===== config.mk =====
export PLATFORM = ihp-sg13g2
export DESIGN_NAME = uart_mmio_flat
export DESIGN_NICKNAME = d
export VERILOG_FILES = /design/src/rtl/uart_mmio_pkg.sv /design/src/rtl/uart_mmio_if.sv /design/src/rtl/uart_mmio_sync_fifo.sv /design/src/rtl/uart_mmio.sv /design/src/flat_wrapper.sv
export SDC_FILE = /design/constraint.sdc
export NUM_CORES = 1
export LEC_CHECK = 0
export BUFFER_PORTS_ARGS = -buffer_cell sg13g2_buf_2
export CORE_MARGIN = 22
export CORE_UTILIZATION = 39
export DETAILED_ROUTE_END_ITERATION = 7
export GPL_ROUTABILITY_DRIVEN = 0
export PLACE_DENSITY = 0.58
export SYNTH_ARGS = -nofsm -noshare
export SYNTH_HDL_FRONTEND = slang
export SYNTH_SLANG_ARGS = --single-unit

===== constraint.sdc =====
create_clock -name clk -period 1.36 [get_ports clk]
set_clock_uncertainty 0.15 [all_clocks]
set_input_delay 0 -clock clk [delete_from_list [all_inputs] [get_ports clk]]
set_output_delay 0 -clock clk [all_outputs]
set_load 0.01 [all_outputs]

===== src/rtl/uart_mmio_pkg.sv =====
`default_nettype none
// +-----------------------------------------------------------------------+
// | uart_mmio_pkg                                                         |
// | Register offsets, STATUS layout and FSM encodings for uart_mmio.      |
// | Revision: 1.0                                                         |
// +-----------------------------------------------------------------------+
package uart_mmio_pkg;

    // Register index, taken from addr[3:2]
    localparam logic [1:0] REG_TXDATA = 2'd0;
    localparam logic [1:0] REG_RXDATA = 2'd1;
    localparam logic [1:0] REG_STATUS = 2'd2;
    localparam logic [1:0] REG_RSVD   = 2'd3;

    // STATUS[6:0], MSB first so the packed struct maps straight onto the register
    typedef struct packed {
        logic frame_err;
        logic tx_overflow;
        logic tx_busy;
        logic rx_overrun;
        logic rx_valid;
        logic tx_empty;
        logic tx_full;
    } status_t;

    typedef enum logic [1:0] {
        TX_IDLE  = 2'd0,
        TX_START = 2'd1,
        TX_DATA  = 2'd2,
        TX_STOP  = 2'd3
    } tx_state_t;

    typedef enum logic [1:0] {
        RX_IDLE  = 2'd0,
        RX_START = 2'd1,
        RX_DATA  = 2'd2,
        RX_STOP  = 2'd3
    } rx_state_t;

endpackage
`default_nettype wire


===== src/rtl/uart_mmio_if.sv =====
`default_nettype none
// +-----------------------------------------------------------------------+
// | uart_mmio_if                                                          |
// | Core data-bus window of the UART: select, strobes, data and irq.      |
// | Revision: 1.0                                                         |
// +-----------------------------------------------------------------------+
interface uart_mmio_if;
    logic        sel;
    logic [3:0]  addr;
    logic        mem_read;
    logic        mem_write;
    logic [31:0] wdata;
    logic [31:0] rdata;
    logic        irq;

    modport master (
        output sel, addr, mem_read, mem_write, wdata,
        input  rdata, irq
    );

    modport slave (
        input  sel, addr, mem_read, mem_write, wdata,
        output rdata, irq
    );
endinterface
`default_nettype wire


===== src/rtl/uart_mmio_sync_fifo.sv =====
`default_nettype none
// +-----------------------------------------------------------------------+
// | sync_fifo                                                             |
// | Single-clock show-ahead FIFO; DEPTH must be a power of two >= 2.      |
// | Revision: 1.0                                                         |
// +-----------------------------------------------------------------------+
module sync_fifo #(
    parameter int WIDTH = 8,
    parameter int DEPTH = 16
) (
    input  logic             clk,
    input  logic             rst,
    input  logic             push,
    input  logic             pop,
    input  logic [WIDTH-1:0] din,
    output logic [WIDTH-1:0] dout,
    output logic             full,
    output logic             empty
);
    localparam int AW = $clog2(DEPTH);

    logic [WIDTH-1:0] mem [DEPTH];
    logic [AW:0]      wr_ptr;
    logic [AW:0]      rd_ptr;
    logic             do_push;
    logic             do_pop;

    // Extra pointer MSB distinguishes full from empty when the indices match
    assign empty   = (wr_ptr == rd_ptr);
    assign full    = (wr_ptr[AW] != rd_ptr[AW]) && (wr_ptr[AW-1:0] == rd_ptr[AW-1:0]);
    assign dout    = mem[rd_ptr[AW-1:0]];
    assign do_push = push && !full;
    assign do_pop  = pop && !empty;

    always_ff @(posedge clk) begin
        if (rst) begin
            wr_ptr <= '0;
            rd_ptr <= '0;
        end else begin
            if (do_push) wr_ptr <= wr_ptr + {{AW{1'b0}}, 1'b1};
            if (do_pop)  rd_ptr <= rd_ptr + {{AW{1'b0}}, 1'b1};
        end
    end

    always_ff @(posedge clk) begin
        if (do_push) mem[wr_ptr[AW-1:0]] <= din;
    end
endmodule
`default_nettype wire


===== src/rtl/uart_mmio.sv =====
`default_nettype none
// +-----------------------------------------------------------------------+
// | uart_mmio                                                             |
// | Memory-mapped UART: TX FIFO + serialiser, RX deserialiser, irq.       |
// | Revision: 1.0                                                         |
// +-----------------------------------------------------------------------+
module uart_mmio
    import uart_mmio_pkg::*;
#(
    parameter int CLK_FREQ   = 50_000_000,
    parameter int BAUD       = 115_200,
    parameter int FIFO_DEPTH = 16,
    parameter int STOP_BITS  = 1
) (
    input  logic           clk,
    input  logic           rst,
    uart_mmio_if.slave     bus,
    output logic           tx,
    input  logic           rx
);
    localparam int CPB       = CLK_FREQ / BAUD;
    localparam int HALF      = CPB / 2;
    localparam int STOP_CLKS = STOP_BITS * CPB;
    localparam int CNT_W     = $clog2(STOP_CLKS);

    localparam logic [CNT_W-1:0] CPB_LAST  = CNT_W'(CPB - 1);
    localparam logic [CNT_W-1:0] HALF_LAST = CNT_W'(HALF - 1);
    localparam logic [CNT_W-1:0] STOP_LAST = CNT_W'(STOP_CLKS - 1);
    localparam logic [CNT_W-1:0] CNT_ONE   = CNT_W'(1);

    // ---------------- bus decode ----------------
    logic [1:0] reg_sel;
    logic       rd_en;
    logic       wr_en;
    logic       tx_push;
    logic       tx_drop;
    logic       rx_pop;
    logic       status_rd;
    logic       unused_bits;

    assign reg_sel     = bus.addr[3:2];
    assign rd_en       = bus.sel && bus.mem_read;
    assign wr_en       = bus.sel && bus.mem_write;
    assign rx_pop      = rd_en && (reg_sel == REG_RXDATA);
    assign status_rd   = rd_en && (reg_sel == REG_STATUS);
    assign unused_bits = ^{bus.addr[1:0], bus.wdata[31:8]};

    // ---------------- TX FIFO ----------------
    logic [7:0] fifo_dout;
    logic       fifo_full;
    logic       fifo_empty;
    logic       fifo_pop;
    tx_state_t  tx_state;

    assign tx_push  = wr_en && (reg_sel == REG_TXDATA) && !fifo_full;
    assign tx_drop  = wr_en && (reg_sel == REG_TXDATA) && fifo_full;
    assign fifo_pop = (tx_state == TX_IDLE) && !fifo_empty;

    sync_fifo #(
        .WIDTH (8),
        .DEPTH (FIFO_DEPTH)
    ) u_tx_fifo (
        .clk   (clk),
        .rst   (rst),
        .push  (tx_push),
        .pop   (fifo_pop),
        .din   (bus.wdata[7:0]),
        .dout  (fifo_dout),
        .full  (fifo_full),
        .empty (fifo_empty)
    );

    // ---------------- TX FSM ----------------
    logic [CNT_W-1:0] tx_cnt;
    logic [2:0]       tx_bit;
    logic [7:0]       tx_shift;

    always_ff @(posedge clk) begin
        if (rst) begin
            tx_state <= TX_IDLE;
            tx       <= 1'b1;
            tx_cnt   <= '0;
            tx_bit   <= '0;
            tx_shift <= '0;
        end else begin
            case (tx_state)
                TX_IDLE: begin
                    tx <= 1'b1;
                    if (!fifo_empty) begin
                        tx_shift <= fifo_dout;
                        tx       <= 1'b0;
                        tx_cnt   <= '0;
                        tx_state <= TX_START;
                    end
                end
                TX_START: begin
                    if (tx_cnt == CPB_LAST) begin
                        tx_cnt   <= '0;
                        tx_bit   <= '0;
                        tx       <= tx_shift[0];
                        tx_state <= TX_DATA;
                    end else begin
                        tx_cnt <= tx_cnt + CNT_ONE;
                    end
                end
                TX_DATA: begin
                    if (tx_cnt == CPB_LAST) begin
                        tx_cnt <= '0;
                        if (tx_bit == 3'd7) begin
                            tx       <= 1'b1;
                            tx_state <= TX_STOP;
                        end else begin
                            tx_bit   <= tx_bit + 3'd1;
                            tx_shift <= {1'b0, tx_shift[7:1]};
                            tx       <= tx_shift[1];
                        end
                    end else begin
                        tx_cnt <= tx_cnt + CNT_ONE;
                    end
                end
                TX_STOP: begin
                    if (tx_cnt == STOP_LAST) begin
                        tx_cnt   <= '0;
                        tx_state <= TX_IDLE;
                    end else begin
                        tx_cnt <= tx_cnt + CNT_ONE;
                    end
                end
                default: tx_state <= TX_IDLE;
            endcase
        end
    end

    // ---------------- RX synchroniser ----------------
    logic rx_meta;
    logic rx_sync;
    logic rx_prev;
    logic rx_fall;

    always_ff @(posedge clk) begin
        if (rst) begin
            rx_meta <= 1'b1;
            rx_sync <= 1'b1;
            rx_prev <= 1'b1;
        end else begin
            rx_meta <= rx;
            rx_sync <= rx_meta;
            rx_prev <= rx_sync;
        end
    end

    assign rx_fall = rx_prev && !rx_sync;

    // ---------------- RX FSM ----------------
    rx_state_t        rx_state;
    logic [CNT_W-1:0] rx_cnt;
    logic [2:0]       rx_bit;
    logic [7:0]       rx_shift;
    logic             rx_done;
    logic             rx_bad;

    always_ff @(posedge clk) begin
        if (rst) begin
            rx_state <= RX_IDLE;
            rx_cnt   <= '0;
            rx_bit   <= '0;
            rx_shift <= '0;
            rx_done  <= 1'b0;
            rx_bad   <= 1'b0;
        end else begin
            rx_done <= 1'b0;
            rx_bad  <= 1'b0;
            case (rx_state)
                RX_IDLE: begin
                    if (rx_fall) begin
                        rx_cnt   <= '0;
                        rx_state <= RX_START;
                    end
                end
                RX_START: begin
                    if (rx_cnt == HALF_LAST) begin
                        rx_cnt   <= '0;
                        rx_bit   <= '0;
                        // Line back high at mid start bit means the edge was noise
                        rx_state <= rx_sync ? RX_IDLE : RX_DATA;
                    end else begin
                        rx_cnt <= rx_cnt + CNT_ONE;
                    end
                end
                RX_DATA: begin
                    if (rx_cnt == CPB_LAST) begin
                        rx_cnt   <= '0;
                        rx_shift <= {rx_sync, rx_shift[7:1]};
                        if (rx_bit == 3'd7) rx_state <= RX_STOP;
                        else                rx_bit   <= rx_bit + 3'd1;
                    end else begin
                        rx_cnt <= rx_cnt + CNT_ONE;
                    end
                end
                RX_STOP: begin
                    if (rx_cnt == CPB_LAST) begin
                        rx_cnt   <= '0;
                        rx_state <= RX_IDLE;
                        rx_done  <= rx_sync;
                        rx_bad   <= !rx_sync;
                    end else begin
                        rx_cnt <= rx_cnt + CNT_ONE;
                    end
                end
                default: rx_state <= RX_IDLE;
            endcase
        end
    end

    // ---------------- RX holding register and sticky flags ----------------
    logic [7:0] rx_byte;
    logic       rx_valid;
    logic       rx_overrun;
    logic       tx_overflow;
    logic       frame_err;

    always_ff @(posedge clk) begin
        if (rst) begin
            rx_byte     <= '0;
            rx_valid    <= 1'b0;
            rx_overrun  <= 1'b0;
            tx_overflow <= 1'b0;
            frame_err   <= 1'b0;
        end else begin
            // A read on the delivery edge frees the slot, so the new byte is accepted
            if (rx_done && (!rx_valid || rx_pop)) begin
                rx_byte  <= rx_shift;
                rx_valid <= 1'b1;
            end else if (rx_pop) begin
                rx_valid <= 1'b0;
            end

            if (rx_done && rx_valid && !rx_pop) rx_overrun <= 1'b1;
            else if (status_rd)                 rx_overrun <= 1'b0;

            if (tx_drop)        tx_overflow <= 1'b1;
            else if (status_rd) tx_overflow <= 1'b0;

            if (rx_bad)         frame_err <= 1'b1;
            else if (status_rd) frame_err <= 1'b0;
        end
    end

    // ---------------- read mux and irq ----------------
    status_t status;

    always_comb begin
        status             = '0;
        status.tx_full     = fifo_full;
        status.tx_empty    = fifo_empty;
        status.rx_valid    = rx_valid;
        status.rx_overrun  = rx_overrun;
        status.tx_busy     = (tx_state != TX_IDLE);
        status.tx_overflow = tx_overflow;
        status.frame_err   = frame_err;
    end

    always_comb begin
        bus.rdata = '0;
        if (bus.sel) begin
            case (reg_sel)
                REG_RXDATA: bus.rdata = {24'b0, rx_byte};
                REG_STATUS: bus.rdata = {25'b0, status};
                default:    bus.rdata = '0;
            endcase
        end
    end

    assign bus.irq = rx_valid || rx_overrun || frame_err;

endmodule
`default_nettype wire


===== src/flat_wrapper.sv =====
// flat-port wrapper written by rule: the top's interface ports become plain ports
module uart_mmio_flat import uart_mmio_pkg::*;
#(
    parameter int CLK_FREQ   = 50_000_000,
    parameter int BAUD       = 115_200,
    parameter int FIFO_DEPTH = 16,
    parameter int STOP_BITS  = 1
)
  (clk, rst, tx, rx, bus_sel, bus_addr, bus_mem_read, bus_mem_write, bus_wdata, bus_rdata, bus_irq);
  uart_mmio_if bus_i ();
  input  logic clk;
  input  logic rst;
  output logic tx;
  input  logic rx;
  input wire logic [$bits(bus_i.sel)-1:0] bus_sel;
  input wire logic [$bits(bus_i.addr)-1:0] bus_addr;
  input wire logic [$bits(bus_i.mem_read)-1:0] bus_mem_read;
  input wire logic [$bits(bus_i.mem_write)-1:0] bus_mem_write;
  input wire logic [$bits(bus_i.wdata)-1:0] bus_wdata;
  output wire logic [$bits(bus_i.rdata)-1:0] bus_rdata;
  output wire logic [$bits(bus_i.irq)-1:0] bus_irq;
  assign bus_i.sel = bus_sel;
  assign bus_i.addr = bus_addr;
  assign bus_i.mem_read = bus_mem_read;
  assign bus_i.mem_write = bus_mem_write;
  assign bus_i.wdata = bus_wdata;
  assign bus_rdata = bus_i.rdata;
  assign bus_irq = bus_i.irq;
  uart_mmio #(.CLK_FREQ(CLK_FREQ), .BAUD(BAUD), .FIFO_DEPTH(FIFO_DEPTH), .STOP_BITS(STOP_BITS)) u_core (.clk(clk), .rst(rst), .bus(bus_i), .tx(tx), .rx(rx));
endmodule

# == Word level (Yosys, flattened, before mapping) ==
# Memories as Yosys holds them, arrays and structs flattened. A register that Yosys moved wholly into a read port is not among the register bits.
# Cells that the tools add are included.
# Widths: inputs -> output; s select.
# totals
ff_bits,72
ram_bits,128
input_bits,42
elab_cells,152
mem_count,1
# mem_list
name,depth,width,rd,rd_ports_with_merged_regs,write_ports,line_no,text
u_core.u_tx_fifo.mem,16,8,1,1,1,uart_mmio_sync_fifo.sv:22,logic [WIDTH-1:0] mem [DEPTH];
# classes
n_addsub,6
eq_ne,28
n_mux,49
bitwise,2
reduce_logical,45
# op_table
cell,count
$mux 9,5
$mux 32,1
$pmux 8 s2,2
$pmux 9 s3,1
$mux 8,3
$mux 2,11
$add 9x1->9 const B,2
$eq 9x9->1 const B,2
$mux 3,6
$ne 2x1->1 const B,9
$pmux 9 s2,1
$pmux 2 s4,2
$reduce_bool 2->1,8
$logic_and 1x1->1,15
$mux 1,12
$pmux 3 s2,2
$reduce_and 4->1,3
$add 5x1->5 const B,2
$eq 2x2->1 const B,5
$reduce_and 5->1,2
$eq 9x8->1 const B,1
$mux 4,2
$add 3x1->3 const B,2
$eq 2x1->1 const B,3
other kinds (15),28

# == Logic depth before layout (Yosys ltp) ==
# Gate-level depths: netlist (run 1).
# depth
ltp_word,7
depth_mapped,9
depth_no_buf,6

# == Hierarchy ==
# A second synthesis (run 1) with hierarchy kept.
# unflattened
hier_cells,878
area_unflattened_um2,18868.8
# modules_own_cells
module,instances,cells_each,area_per_inst_um2,seq_area_each_um2
sync_fifo,1,494,12604.0,6956.4
uart_mmio,1,384,6264.8,3037.3

# == Worst setup path before layout (run 1) ==
# No wires, ideal clock.
# synth_path
path_kind,register -> register
from,register with a tool-made name
to,register u_core.tx_shift[0]
arrival_time_ns,1.159
t_required_ns,1.085
path_slack_ns,-0.074
path_stages_with_launch,7
n_path_buf,2
cell_sequence,dfrbpq_1 -> buf_2 -> buf_1 -> mux2_1 -> mux4_1 -> a221oi_1 -> a21oi_1
# synth_rtl
element,line_no,text
"end signal, assigned",uart_mmio.sv:90,tx_shift <= fifo_dout;
"end signal, assigned",uart_mmio.sv:114,"tx_shift <= {1'b0, tx_shift[7:1]};"
"end, declared",uart_mmio.sv:76,logic [7:0] tx_shift;

# == Worst setup path in the final report (run 1) ==
# layout_path
from,register u_core.u_tx_fifo.wr_ptr[3]
to,memory u_core.u_tx_fifo.mem[7][4]
# layout_between
elab_chain_cells,7
# layout_lines
element,line_no,text
"start, declared",uart_mmio_sync_fifo.sv:23,logic [AW:0] wr_ptr;
"start signal, assigned",uart_mmio_sync_fifo.sv:40,"if (do_push) wr_ptr <= wr_ptr + {{AW{1'b0}}, 1'b1};"
$eq 4x4->1,uart_mmio_sync_fifo.sv:30,assign full = (wr_ptr[AW] != rd_ptr[AW]) && (wr_ptr[AW-1:0] == rd_ptr[AW-1:0]);
$logic_and 1x1->1,uart_mmio_sync_fifo.sv:30,
$logic_not 1->1,"uart_mmio_sync_fifo.sv:32, uart_mmio.sv:55",
$logic_and 1x1->1,uart_mmio.sv:55,assign tx_push = wr_en && (reg_sel == REG_TXDATA) && !fifo_full;
$logic_and 1x1->1,uart_mmio_sync_fifo.sv:32,assign do_push = push && !full;
$mux 1,uart_mmio_sync_fifo.sv:46,if (do_push) mem[wr_ptr[AW-1:0]] <= din;
$mux 1 (implied by the code),uart_mmio_sync_fifo.sv:46,
"end, declared",uart_mmio_sync_fifo.sv:22,
# Several ways; a longest one is shown, not always the timed one.

==> flow_summary_export.csv, run 1 <==
group,metric,value,unit
global_routing,antenna_found_initial,0,
setup_path,arrival,1.56,ns
routing,drtIter0Drc,196,
sta,drv_slew,0,
routing,drt-wirelength-per-cell,25.3,um
sta,hold_viol,0,
routing,vias,6654,
run_status,violations,"setup timing",
sta,min_period,1.52,ns
yosys,syn_avg_cell_area,21.3,um^2
global_routing,grtUsageTotal,0.0599,
clock_tree,h-tree-depth,2,
finish,antennaDiodeCount,0,
power,power_frac_comb,0.119,
setup_path,r2r-start,"u_core.u_tx_fifo.wr_ptr[3]",
clock_tree,clk_pin_slew,0.03,ns
setup_path,setup.worst_path.start,"u_core.u_tx_fifo.wr_ptr[3]",
clock_tree,cts_tree,"built",
global_routing,grt_max_degree,9,
setup_path,max_stage_delay,0.18,ns
die,tapCellCount,0,
setup_path,cp-end-kind,"flop",
die,core,0.0456,mm^2
finish,areaGrowthSynthToFinish,25.6,%
sta,maxSlewHeadroom,0.875,
placed_design,place_ws,-0.159,ns
yosys,synth_ff_type,"dfrbpq_1",
power,clkPwrFrac,0.325,
yosys,netlist_instances,850,
yosys,yosys_warnings,1,
setup_path,crit_type,"flop to flop",
power,p_leak,1570,nW
setup_path,path_delay_family,"simple AND/OR/NAND/NOR gates",
yosys,syn_area,0.0181,mm^2
clock_tree,numCtsBuffers,31,
run_status,outcome,"finished, violations left",
routing,routed_via_density,5.48,
die,io_pins,76,
finish,fillers,2508,
sta,fmax,656,MHz
die,die_x,260,um
power,p_sw_frac,0.174,
routing,first_pass_iters,4,
yosys,synth-seq-cells,204,
power,ir_drop,24300,uV
sta,finalSetupViolCount,152,
placed_design,port_buffers,25,
global_routing,grt_pass1_vias,7242,
sta,tns,-16.19,ns
worst_hold_path,hold_class,"input pin to flop",
die,initial_utilization,0.398,
power,p_per_area,673,mW/mm^2
placed_design,hpwl,22800,um
clock_tree,insertion_delay,0.31,ns
clock_tree,cts.path.max_buffers,3,
setup_path,critPathBufInv,3,
placed_design,dp.cells,1132,
finish,drive_gt1_frac,0.138,
sta,tightest_slew,0.315,ns
setup_path,critical_path.cell_chain,"xnor2_1 -> buf_1 -> and4_1 -> a21oi_2 -> nand3b_1 -> buf_4 -> or2_1 -> buf_8 -> mux2_1",
sta,fin_crit_sh,1.12,
setup_path,crit_fanout,6,
setup_path,startpoint_type,"flop",
setup_path,cpMaxStageDelayCell,"dfrbpq_2",
run,maxCapViolCount,0,
die,die_height,260,um
sta,finalWorstSetupSlack,-0.164,ns
clock_tree,cts_root_buf,"buf_8",
global_routing,grt_pass1_wl,48200,um
die,dieArea,0.0674,mm^2
finish,instances_no_fill,1214,
routing,drc,0,
finish,nets,1255,
power,p_switching,2.68,mW
die,rows,56,
clock_tree,cts.sinks,204,
setup_path,required,1.39,ns
sta,rsz0062_at_grt,"yes",
routing,ant_nets,0,
sta,fanout_violations,0,
yosys,seq_area_frac_synth,0.551,
power,seqPwrFrac,0.555,
power,p_int,12.7,mW
worst_hold_path,hp-start,"bus_addr[3]",
yosys,synth_cell_type_count,35,
global_routing,grt-ovfl-total,0,
routing,wirelength,30700,um
==> what timing repair did <==
item | 4_1_cts | 5_1_grt
pin swaps | 25 | 24
resized for setup | 27 | 41
endpoints found under the setup margin | 140 | 186
endpoints found under the hold margin | 153 | 0
gates cloned | 0 | 0
hold buffers | 15 | 0
setup buffers | 20 | 21
==> path summary, 6_finish.rpt <==
path	cells after the start	slack (ns)	end
setup / recovery	9	-0.16	u_core.u_tx_fifo.mem[7][4]
hold / removal	6	0.02	u_core.rx_valid
setup reg to reg	9	-0.16	u_core.u_tx_fifo.mem[7][4]
hold reg to reg	2	0.12	u_core.frame_err
==> area by class of cell <==
cell class,count,area (um^2),share of cell area
inverter,13,70.8,0.00311
sequential,204,10000,0.439
multi-input combinational,534,7300,0.320
tie,228,1650,0.0726
clock inverter,1,10.9,0.000478
clock buffer,33,1390,0.0609
timing repair buffer,201,2350,0.103
==> synth_stat cells, types with 3 or more instances <==
master,number,share of area
and2_1,10,0.0050
a22oi_1,10,0.0060
nand3_1,18,0.0090
nor4_1,3,0.0018
nor2_1,44,0.018
a221oi_1,7,0.0056
o21ai_1,24,0.012
a21oi_1,58,0.029
nand2_1,67,0.027
and3_1,6,0.0042
buf_8,8,0.010
nor2b_1,16,0.0080
nand4_1,6,0.0036
a21o_1,6,0.0042
buf_1,69,0.028
or2_1,8,0.0040
dfrbpq_1,204,0.55
nand3b_1,5,0.0035
or3_1,7,0.0049
mux2_1,144,0.14
xnor2_1,17,0.014
buf_2,15,0.0075
mux4_1,30,0.063
xor2_1,10,0.0080
buf_4,5,0.0040
nor3_1,14,0.0070
inv_1,13,0.0039
nand2b_1,17,0.0085
==> layout by cell type (no fill, tap or decap), drive strengths merged, types with 15 or more instances in the layout <==
master	count
nand2b	17
nor2	45
mux4	30
dlygate4sd3	15
o21ai	24
tielo	24
nand3	18
nor2b	16
mux2	144
tiehi	204
nand2	67
a21oi	60
xnor2	17
buf	219
dfrbpq	204
==> per-stage QoR <==
step	util	hold slack (ns)	power [mW]	area, um^2
after floorplan	-	-0.0448	9.68	19800
after global placement	0.450	0.0155	10.1	20500
after detailed placement	0.450	0.0147	10.1	20500
after CTS	0.493	0.00151	15.3	22500
after global routing	0.499	0.0272	15.8	22800
final	0.499	0.0210	15.3	22800
==> power groups by stage <==
stage | sequential, mW | clock (mW) | combinational, mW
after global placement | 8.58 | 0 | 1.55
after global routing | 8.54 | 5.27 | 2.00
after floorplan | 8.55 | 0 | 1.13
final | 8.52 | 4.99 | 1.83
after CTS | 8.52 | 5.07 | 1.73
after detailed placement | 8.59 | 0 | 1.55
==> state kept, by name (all words and copies together), names as in the netlist, 2 cells and up, named ones only <==
| register | flops |
|---|---|
| u_core.tx_shift | 8 |
| u_core.rx_cnt | 9 |
| u_core.u_tx_fifo.mem | 128 |
| u_core.rx_byte | 8 |
| u_core.tx_cnt | 9 |
| u_core.u_tx_fifo.wr_ptr | 5 |
| u_core.tx_state | 2 |
| u_core.rx_bit | 3 |
| u_core.rx_state | 2 |
| u_core.tx_bit | 3 |
| u_core.rx_shift | 8 |
| u_core.u_tx_fifo.rd_ptr | 5 |
==> worst reg2reg max path, stage delays in order (launching register included) <==
cell and delay (ns):
dfrbpq_2 0.18, xnor2_1 0.11, buf_1 0.09, and4_1 0.18, a21oi_2 0.11, nand3b_1 0.07, buf_4 0.12, or2_1 0.12
buf_8 0.11, mux2_1 0.16
==> per-layer routing <==
metal   wire length (um)  vias up  GRT usage  share of wire
Metal4               197        0   0.000511         0.0064
Metal5                 0        -          0              0
Metal3             14500       29      0.104           0.47
Metal1                 -     3642          -              -
Metal2             16000     2983      0.138           0.52
==> cell families (layout without fill, tap and decap cells) <==
logic type | Yosys count | in the layout | synth area share
simple gates | 226 | 226 | 0.108
flops | 204 | 204 | 0.551
mux | 174 | 174 | 0.207
buf+inv | 110 | 248 | 0.0534
compound gates | 107 | 107 | 0.0584
xor+xnor | 27 | 27 | 0.0216
other cells | 2 | 228 | 0.000800
Note: power is estimated with default switching activity, not from simulation.
==> run 2: changes to the inputs <==
--- a/constraint.sdc
+++ b/constraint.sdc
@@ -4,2 +4,2 @@
 set_output_delay 0 -clock clk [all_outputs]
-set_load 0.01 [all_outputs]
+set_load 0.02 [all_outputs]
==> run 2 against run 1 <==
- the run still ends with setup timing unresolved
- critical path depth is the same
- die area is the same
- via count is essentially flat
- clock power is essentially flat
- sequential power is essentially flat
- global-route usage is the same
==> flow_summary_export.csv, run 2 (synthesized netlist as in run 1, its figures left out) <==
group,metric,value,unit
run_status,outcome,"finished, violations left",
run_status,violations,"setup timing",
sta,tightest_slew,0.315,ns
finish,drive_gt1_frac,0.138,
routing,first_pass_iters,4,
die,io_pins,76,
placed_design,hpwl,22800,um
routing,dr_wl_metal3,14400,um
finish,nets,1255,
sta,fmax,654,MHz
routing,wirelength_metal2,16100,um
finish,largest_reg_flops,128,
clock_tree,clk_pin_slew,0.03,ns
setup_path,crit_type,"flop to flop",
setup_path,required,1.39,ns
routing,route.metal4.wl,170,um
global_routing,grt_pass1_wl,48200,um
worst_hold_path,hold_class,"input pin to flop",
clock_tree,cts_root_buf,"buf_8",
setup_path,cp-end-kind,"flop",
sta,fanout_violations,0,
power,p_per_area,674,mW/mm^2
setup_path,setup.worst_path.start,"u_core.u_tx_fifo.wr_ptr[3]",
sta,fin_crit_sh,1.12,
die,die_height,260,um
sta,rsz0062_at_grt,"yes",
finish,areaGrowthSynthToFinish,25.6,%
finish,layout_commonest_cell,"tiehi",
finish,fillers,2508,
setup_path,startpoint_type,"flop",
global_routing,grt_pass1_vias,7242,
sta,finalWorstSetupSlack,-0.168,ns
sta,holdWs,0.0221,ns
finish,final_cell_mix,"tiehi, dfrbpq_1, mux2_1, buf_1, nand2_1",
setup_path,crit_fanout,6,
clock_tree,cts_tree,"built",
sta,maxSlewHeadroom,0.874,
power,p_leak,1570,nW
sta,finalSetupViolCount,153,
routing,wirelength,30700,um
die,tapCellCount,0,
power,power,15.4,mW
global_routing,grtUsageTotal,0.0599,
routing,drtIter0Drc,186,
sta,drv_slew,0,
clock_tree,cts.path.max_buffers,3,
die,rows,56,
finish,stdcell_area,0.0228,mm^2
global_routing,grt_max_degree,9,
clock_tree,cts.sinks,204,
routing,routed_via_density,5.49,
clock_tree,h-tree-depth,2,
sta,hold_viol,0,
finish,antennaDiodeCount,0,
run,maxCapViolCount,0,
clock_tree,insertion_delay,0.31,ns
power,ir_drop,24300,uV
sta,min_period,1.53,ns
setup_path,arrival,1.56,ns
global_routing,antenna_found_initial,0,
die,initial_utilization,0.398,
worst_hold_path,hp-start,"bus_addr[3]",
die,die_x,260,um
routing,drt-wirelength-per-cell,25.3,um
clock_tree,numCtsBuffers,31,
placed_design,dpl_cell_area,0.0205,mm^2
setup_path,r2r-start,"u_core.u_tx_fifo.wr_ptr[3]",
routing,drc,0,
routing,ant_nets,0,
global_routing,grt-ovfl-total,0,
die,core,0.0456,mm^2
placed_design,port_buffers,25,
routing,vias,6660,
die,dieArea,0.0674,mm^2
## run 2: cell counts in the layout (fill, tap and decap cells not counted)
Identical to the previous run, type by type.
## run 2: repair_timing
item | in CTS | in global routing
pin swaps | 27 | 24
gates resized for setup | 27 | 41
endpoints found under the hold margin | 153 | 0
setup buffers | 22 | 21
endpoints found under the setup margin | 140 | 186
hold buffers | 15 | 0
## run 2: power breakdown
part	total [mW]	internal [mW]	switching [mW]
Combinational	1.85	0.992	0.856
Sequential	8.52	8.42	0.0958
Clock	4.99	3.25	1.74
Total	15.4	12.7	2.69
## run 2: stage by stage
step / utilization / setup TNS, ns / cells / setup slack (ns)
after floorplan: - / -3.34 / 1076 / -0.0703
after global placement: 0.450 / -9.61 / 1132 / -0.147
after detailed placement: 0.450 / -12.65 / 1132 / -0.159
after CTS: 0.493 / -12.57 / 1199 / -0.139
after global routing: 0.499 / -31.45 / 1214 / -0.274
final: 0.499 / -16.58 / 1214 / -0.168
## run 2: path summary, 6_finish.rpt
| path | depth (start not counted) | slack [ns] | end |
|---|---|---|---|
| setup reg to reg | 9 | -0.17 | u_core.u_tx_fifo.mem[7][4] |
| setup / recovery | 9 | -0.17 | u_core.u_tx_fifo.mem[7][4] |
| hold reg to reg | 2 | 0.12 | u_core.frame_err |
| hold / removal | 6 | 0.02 | u_core.rx_valid |
## run 2: final cells by class
class | instances | area (um^2) | share of cell area
Timing Repair Buffer | 201 | 2350 | 0.103
Multi-Input combinational cell | 534 | 7300 | 0.320
Clock inverter | 1 | 10.9 | 0.000478
Tie cell | 228 | 1650 | 0.0726
Clock buffer | 33 | 1390 | 0.0609
Inverter | 13 | 70.8 | 0.00311
Sequential cell | 204 | 10000 | 0.439
## run 2: worst max-delay path, stage by stage, from the launching register on
cell and delay (ns):
dfrbpq_2 0.18, xnor2_1 0.11, buf_1 0.09, and4_1 0.18
a21oi_2 0.11, nand3b_1 0.07, buf_4 0.12, or2_1 0.12
buf_8 0.11, mux2_1 0.16
## run 2: per-layer routing
layer / up-vias / track usage / share of wire
Metal1: 3646 / - / -
Metal2: 2986 / 0.138 / 0.52
Metal3: 28 / 0.104 / 0.47
Metal4: 0 / 0.000511 / 0.0055
Metal5: - / 0 / 0
==> run 3: changes to the inputs <==
- CORE_ASPECT_RATIO: default -> 0.9
==> run 3 against run 2 <==
- the run still ends with setup timing unresolved
- routed wire length is 1.1% lower
- final cell count is 0.58% lower
- die area hardly changed
- utilization is 0.13 points lower
- first-iteration DRC count is 31% higher
- critical path type unchanged
- critical endpoint is now u_core.u_tx_fifo.mem[10][0]
- largest cell class unchanged
- highest routed layer unchanged
==> flow_summary_export.csv, run 3 (synthesized netlist as in run 1, its figures left out) <==
group,metric,value,unit
setup_path,crit_type,"flop to flop",
power,ir_drop,10300,uV
clock_tree,insertion_delay,0.30,ns
power,p_per_area,676,mW/mm^2
die,rows,53,
power,seqPwrFrac,0.555,
sta,fin_crit_sh,1.11,
power,p_int,12.7,mW
finish,stdcell_area,0.0227,mm^2
setup_path,critPathBufInv,3,
finish,fin_util,0.498,
setup_path,r2r-start,"u_core.u_tx_fifo.wr_ptr[1]",
power,clkPwrFrac,0.324,
finish,areaGrowthSynthToFinish,24.9,%
power,p_switching,2.67,mW
sta,holdWs,0.0669,ns
global_routing,grt-ovfl-total,0,
finish,largest_reg_flops,128,
clock_tree,cts.sinks,204,
die,die_x,271,um
power,p_leak,1570,nW
routing,drc,0,
clock_tree,clk_pin_slew,0.03,ns
worst_hold_path,hp-start,"bus_mem_write",
setup_path,cpMaxStageDelayCell,"o21ai_1",
finish,antennaDiodeCount,0,
clock_tree,numCtsBuffers,31,
die,tapCellCount,0,
sta,rsz0062_at_grt,"yes",
clock_tree,cts.path.max_buffers,3,
setup_path,crit_fanout,5,
clock_tree,h-tree-depth,2,
sta,tightest_slew,0.272,ns
setup_path,critical_path.cell_chain,"xnor2_1 -> nand4_1 -> o21ai_1 -> buf_8 -> or2_2 -> buf_1 -> nor2_2 -> buf_8 -> mux2_1",
placed_design,port_buffers,25,
sta,maxSlewHeadroom,0.891,
die,die_height,249,um
finish,drive_gt1_frac,0.130,
global_routing,grt_max_degree,9,
routing,first_pass_iters,4,
power,power_frac_comb,0.121,
setup_path,cp-end-kind,"flop",
global_routing,grt_pass1_vias,7251,
setup_path,path_delay_family,"simple AND/OR/NAND/NOR gates",
sta,fanout_violations,0,
setup_path,required,1.39,ns
sta,drv_slew,0,
placed_design,place_ws,-0.222,ns
sta,min_period,1.51,ns
global_routing,antenna_found_initial,0,
die,core,0.0455,mm^2
routing,vias,6600,
run_status,outcome,"finished, violations left",
sta,hold_viol,0,
die,dieArea,0.0674,mm^2
routing,routed_via_density,5.47,
routing,drtIter0Drc,243,
power,p_sw_frac,0.174,
setup_path,setup.worst_path.start,"u_core.u_tx_fifo.wr_ptr[1]",
global_routing,grt_pass1_wl,47400,um
die,initial_utilization,0.399,
placed_design,hpwl,22700,um
setup_path,arrival,1.54,ns
routing,drt-wirelength-per-cell,25.1,um
setup_path,rrSetupSlack,-0.15,ns
die,io_pins,76,
routing,ant_nets,0,
setup_path,cp_common_cell,"buf_8",
placed_design,dpl_cell_area,0.0205,mm^2
setup_path,startpoint_type,"flop",
clock_tree,cts_tree,"built",
global_routing,grtUsageTotal,0.0593,
finish,nets,1248,
sta,finalSetupViolCount,142,
finish,layout_commonest_cell,"tiehi",
worst_hold_path,hold_class,"input pin to flop",
sta,fmax,664,MHz
setup_path,max_stage_delay,0.20,ns
routing,wirelength,30300,um
run,maxCapViolCount,0,
clock_tree,cts_root_buf,"buf_8",
run_status,violations,"setup timing",
finish,final_cell_mix,"tiehi, dfrbpq_1, mux2_1, buf_1, nand2_1",
sta,finalWorstSetupSlack,-0.147,ns
## run 3: cell types whose count changed in the layout (fill, tap and decap cells not counted), sizes merged
cell and change:
buf -8, dlygate4sd3 +1
## run 3: final timing paths
path / to / cells past startpoint
max reg2reg: u_core.u_tx_fifo.mem[10][0] / 9
min reg2reg: u_core.frame_err / 2
max: u_core.u_tx_fifo.mem[10][0] / 9
min: u_core.u_tx_fifo.wr_ptr[0] / 7
## run 3: stage by stage
| stage | cells | total power, mW | TNS [ns] |
|---|---|---|---|
| 3_3_place_gp | 1134 | 10.2 | -7.26 |
| 3_5_place_dp | 1134 | 10.2 | -7.17 |
| 2_1_floorplan | 1076 | 9.70 | -3.34 |
| 5_1_grt | 1207 | 15.8 | -22.06 |
| 4_1_cts | 1192 | 15.2 | -9.32 |
| 6_report | 1207 | 15.3 | -12.04 |
## run 3: repair_timing
action | CTS | global route
setup buffers | 8 | 16
resized for setup | 21 | 39
pin swaps | 13 | 20
setup endpoints to repair | 142 | 193
gates cloned | 0 | 0
endpoints found under the hold margin | 152 | 0
hold buffers | 16 | 0
## run 3: routing by layer
metal | vias to the layer above | track usage | wire, um
Metal2 | 2934 | 0.135 | 15400
Metal3 | 35 | 0.105 | 14800
Metal1 | 3631 | - | -
Metal4 | 0 | 0 | 160
Metal5 | - | 0 | 0
## run 3: power groups by stage
stage / sequential, mW / combinational, mW / clock (mW)
2_1_floorplan: 8.55 / 1.15 / 0
3_3_place_gp: 8.57 / 1.58 / 0
3_5_place_dp: 8.58 / 1.58 / 0
4_1_cts: 8.51 / 1.67 / 5.05
5_1_grt: 8.52 / 2.00 / 5.25
6_report: 8.51 / 1.85 / 4.97
## run 3: worst min-delay path, stage by stage
cell,delay [ns]
buf_2,0.06
nand3_1,0.06
a21oi_2,0.07
buf_2,0.11
buf_8,0.08
xnor2_1,0.07
nor2_1,0.03
## run 3: final cells by class
class | count | area (um^2)
inverters | 13 | 70.8
multi-input cells | 534 | 7310
clock buffers | 33 | 1390
repair buffers | 194 | 2220
flip-flops and latches | 204 | 10000
clock inverters | 1 | 10.9
tie cells | 228 | 1650
fillers | 2504 | 22800
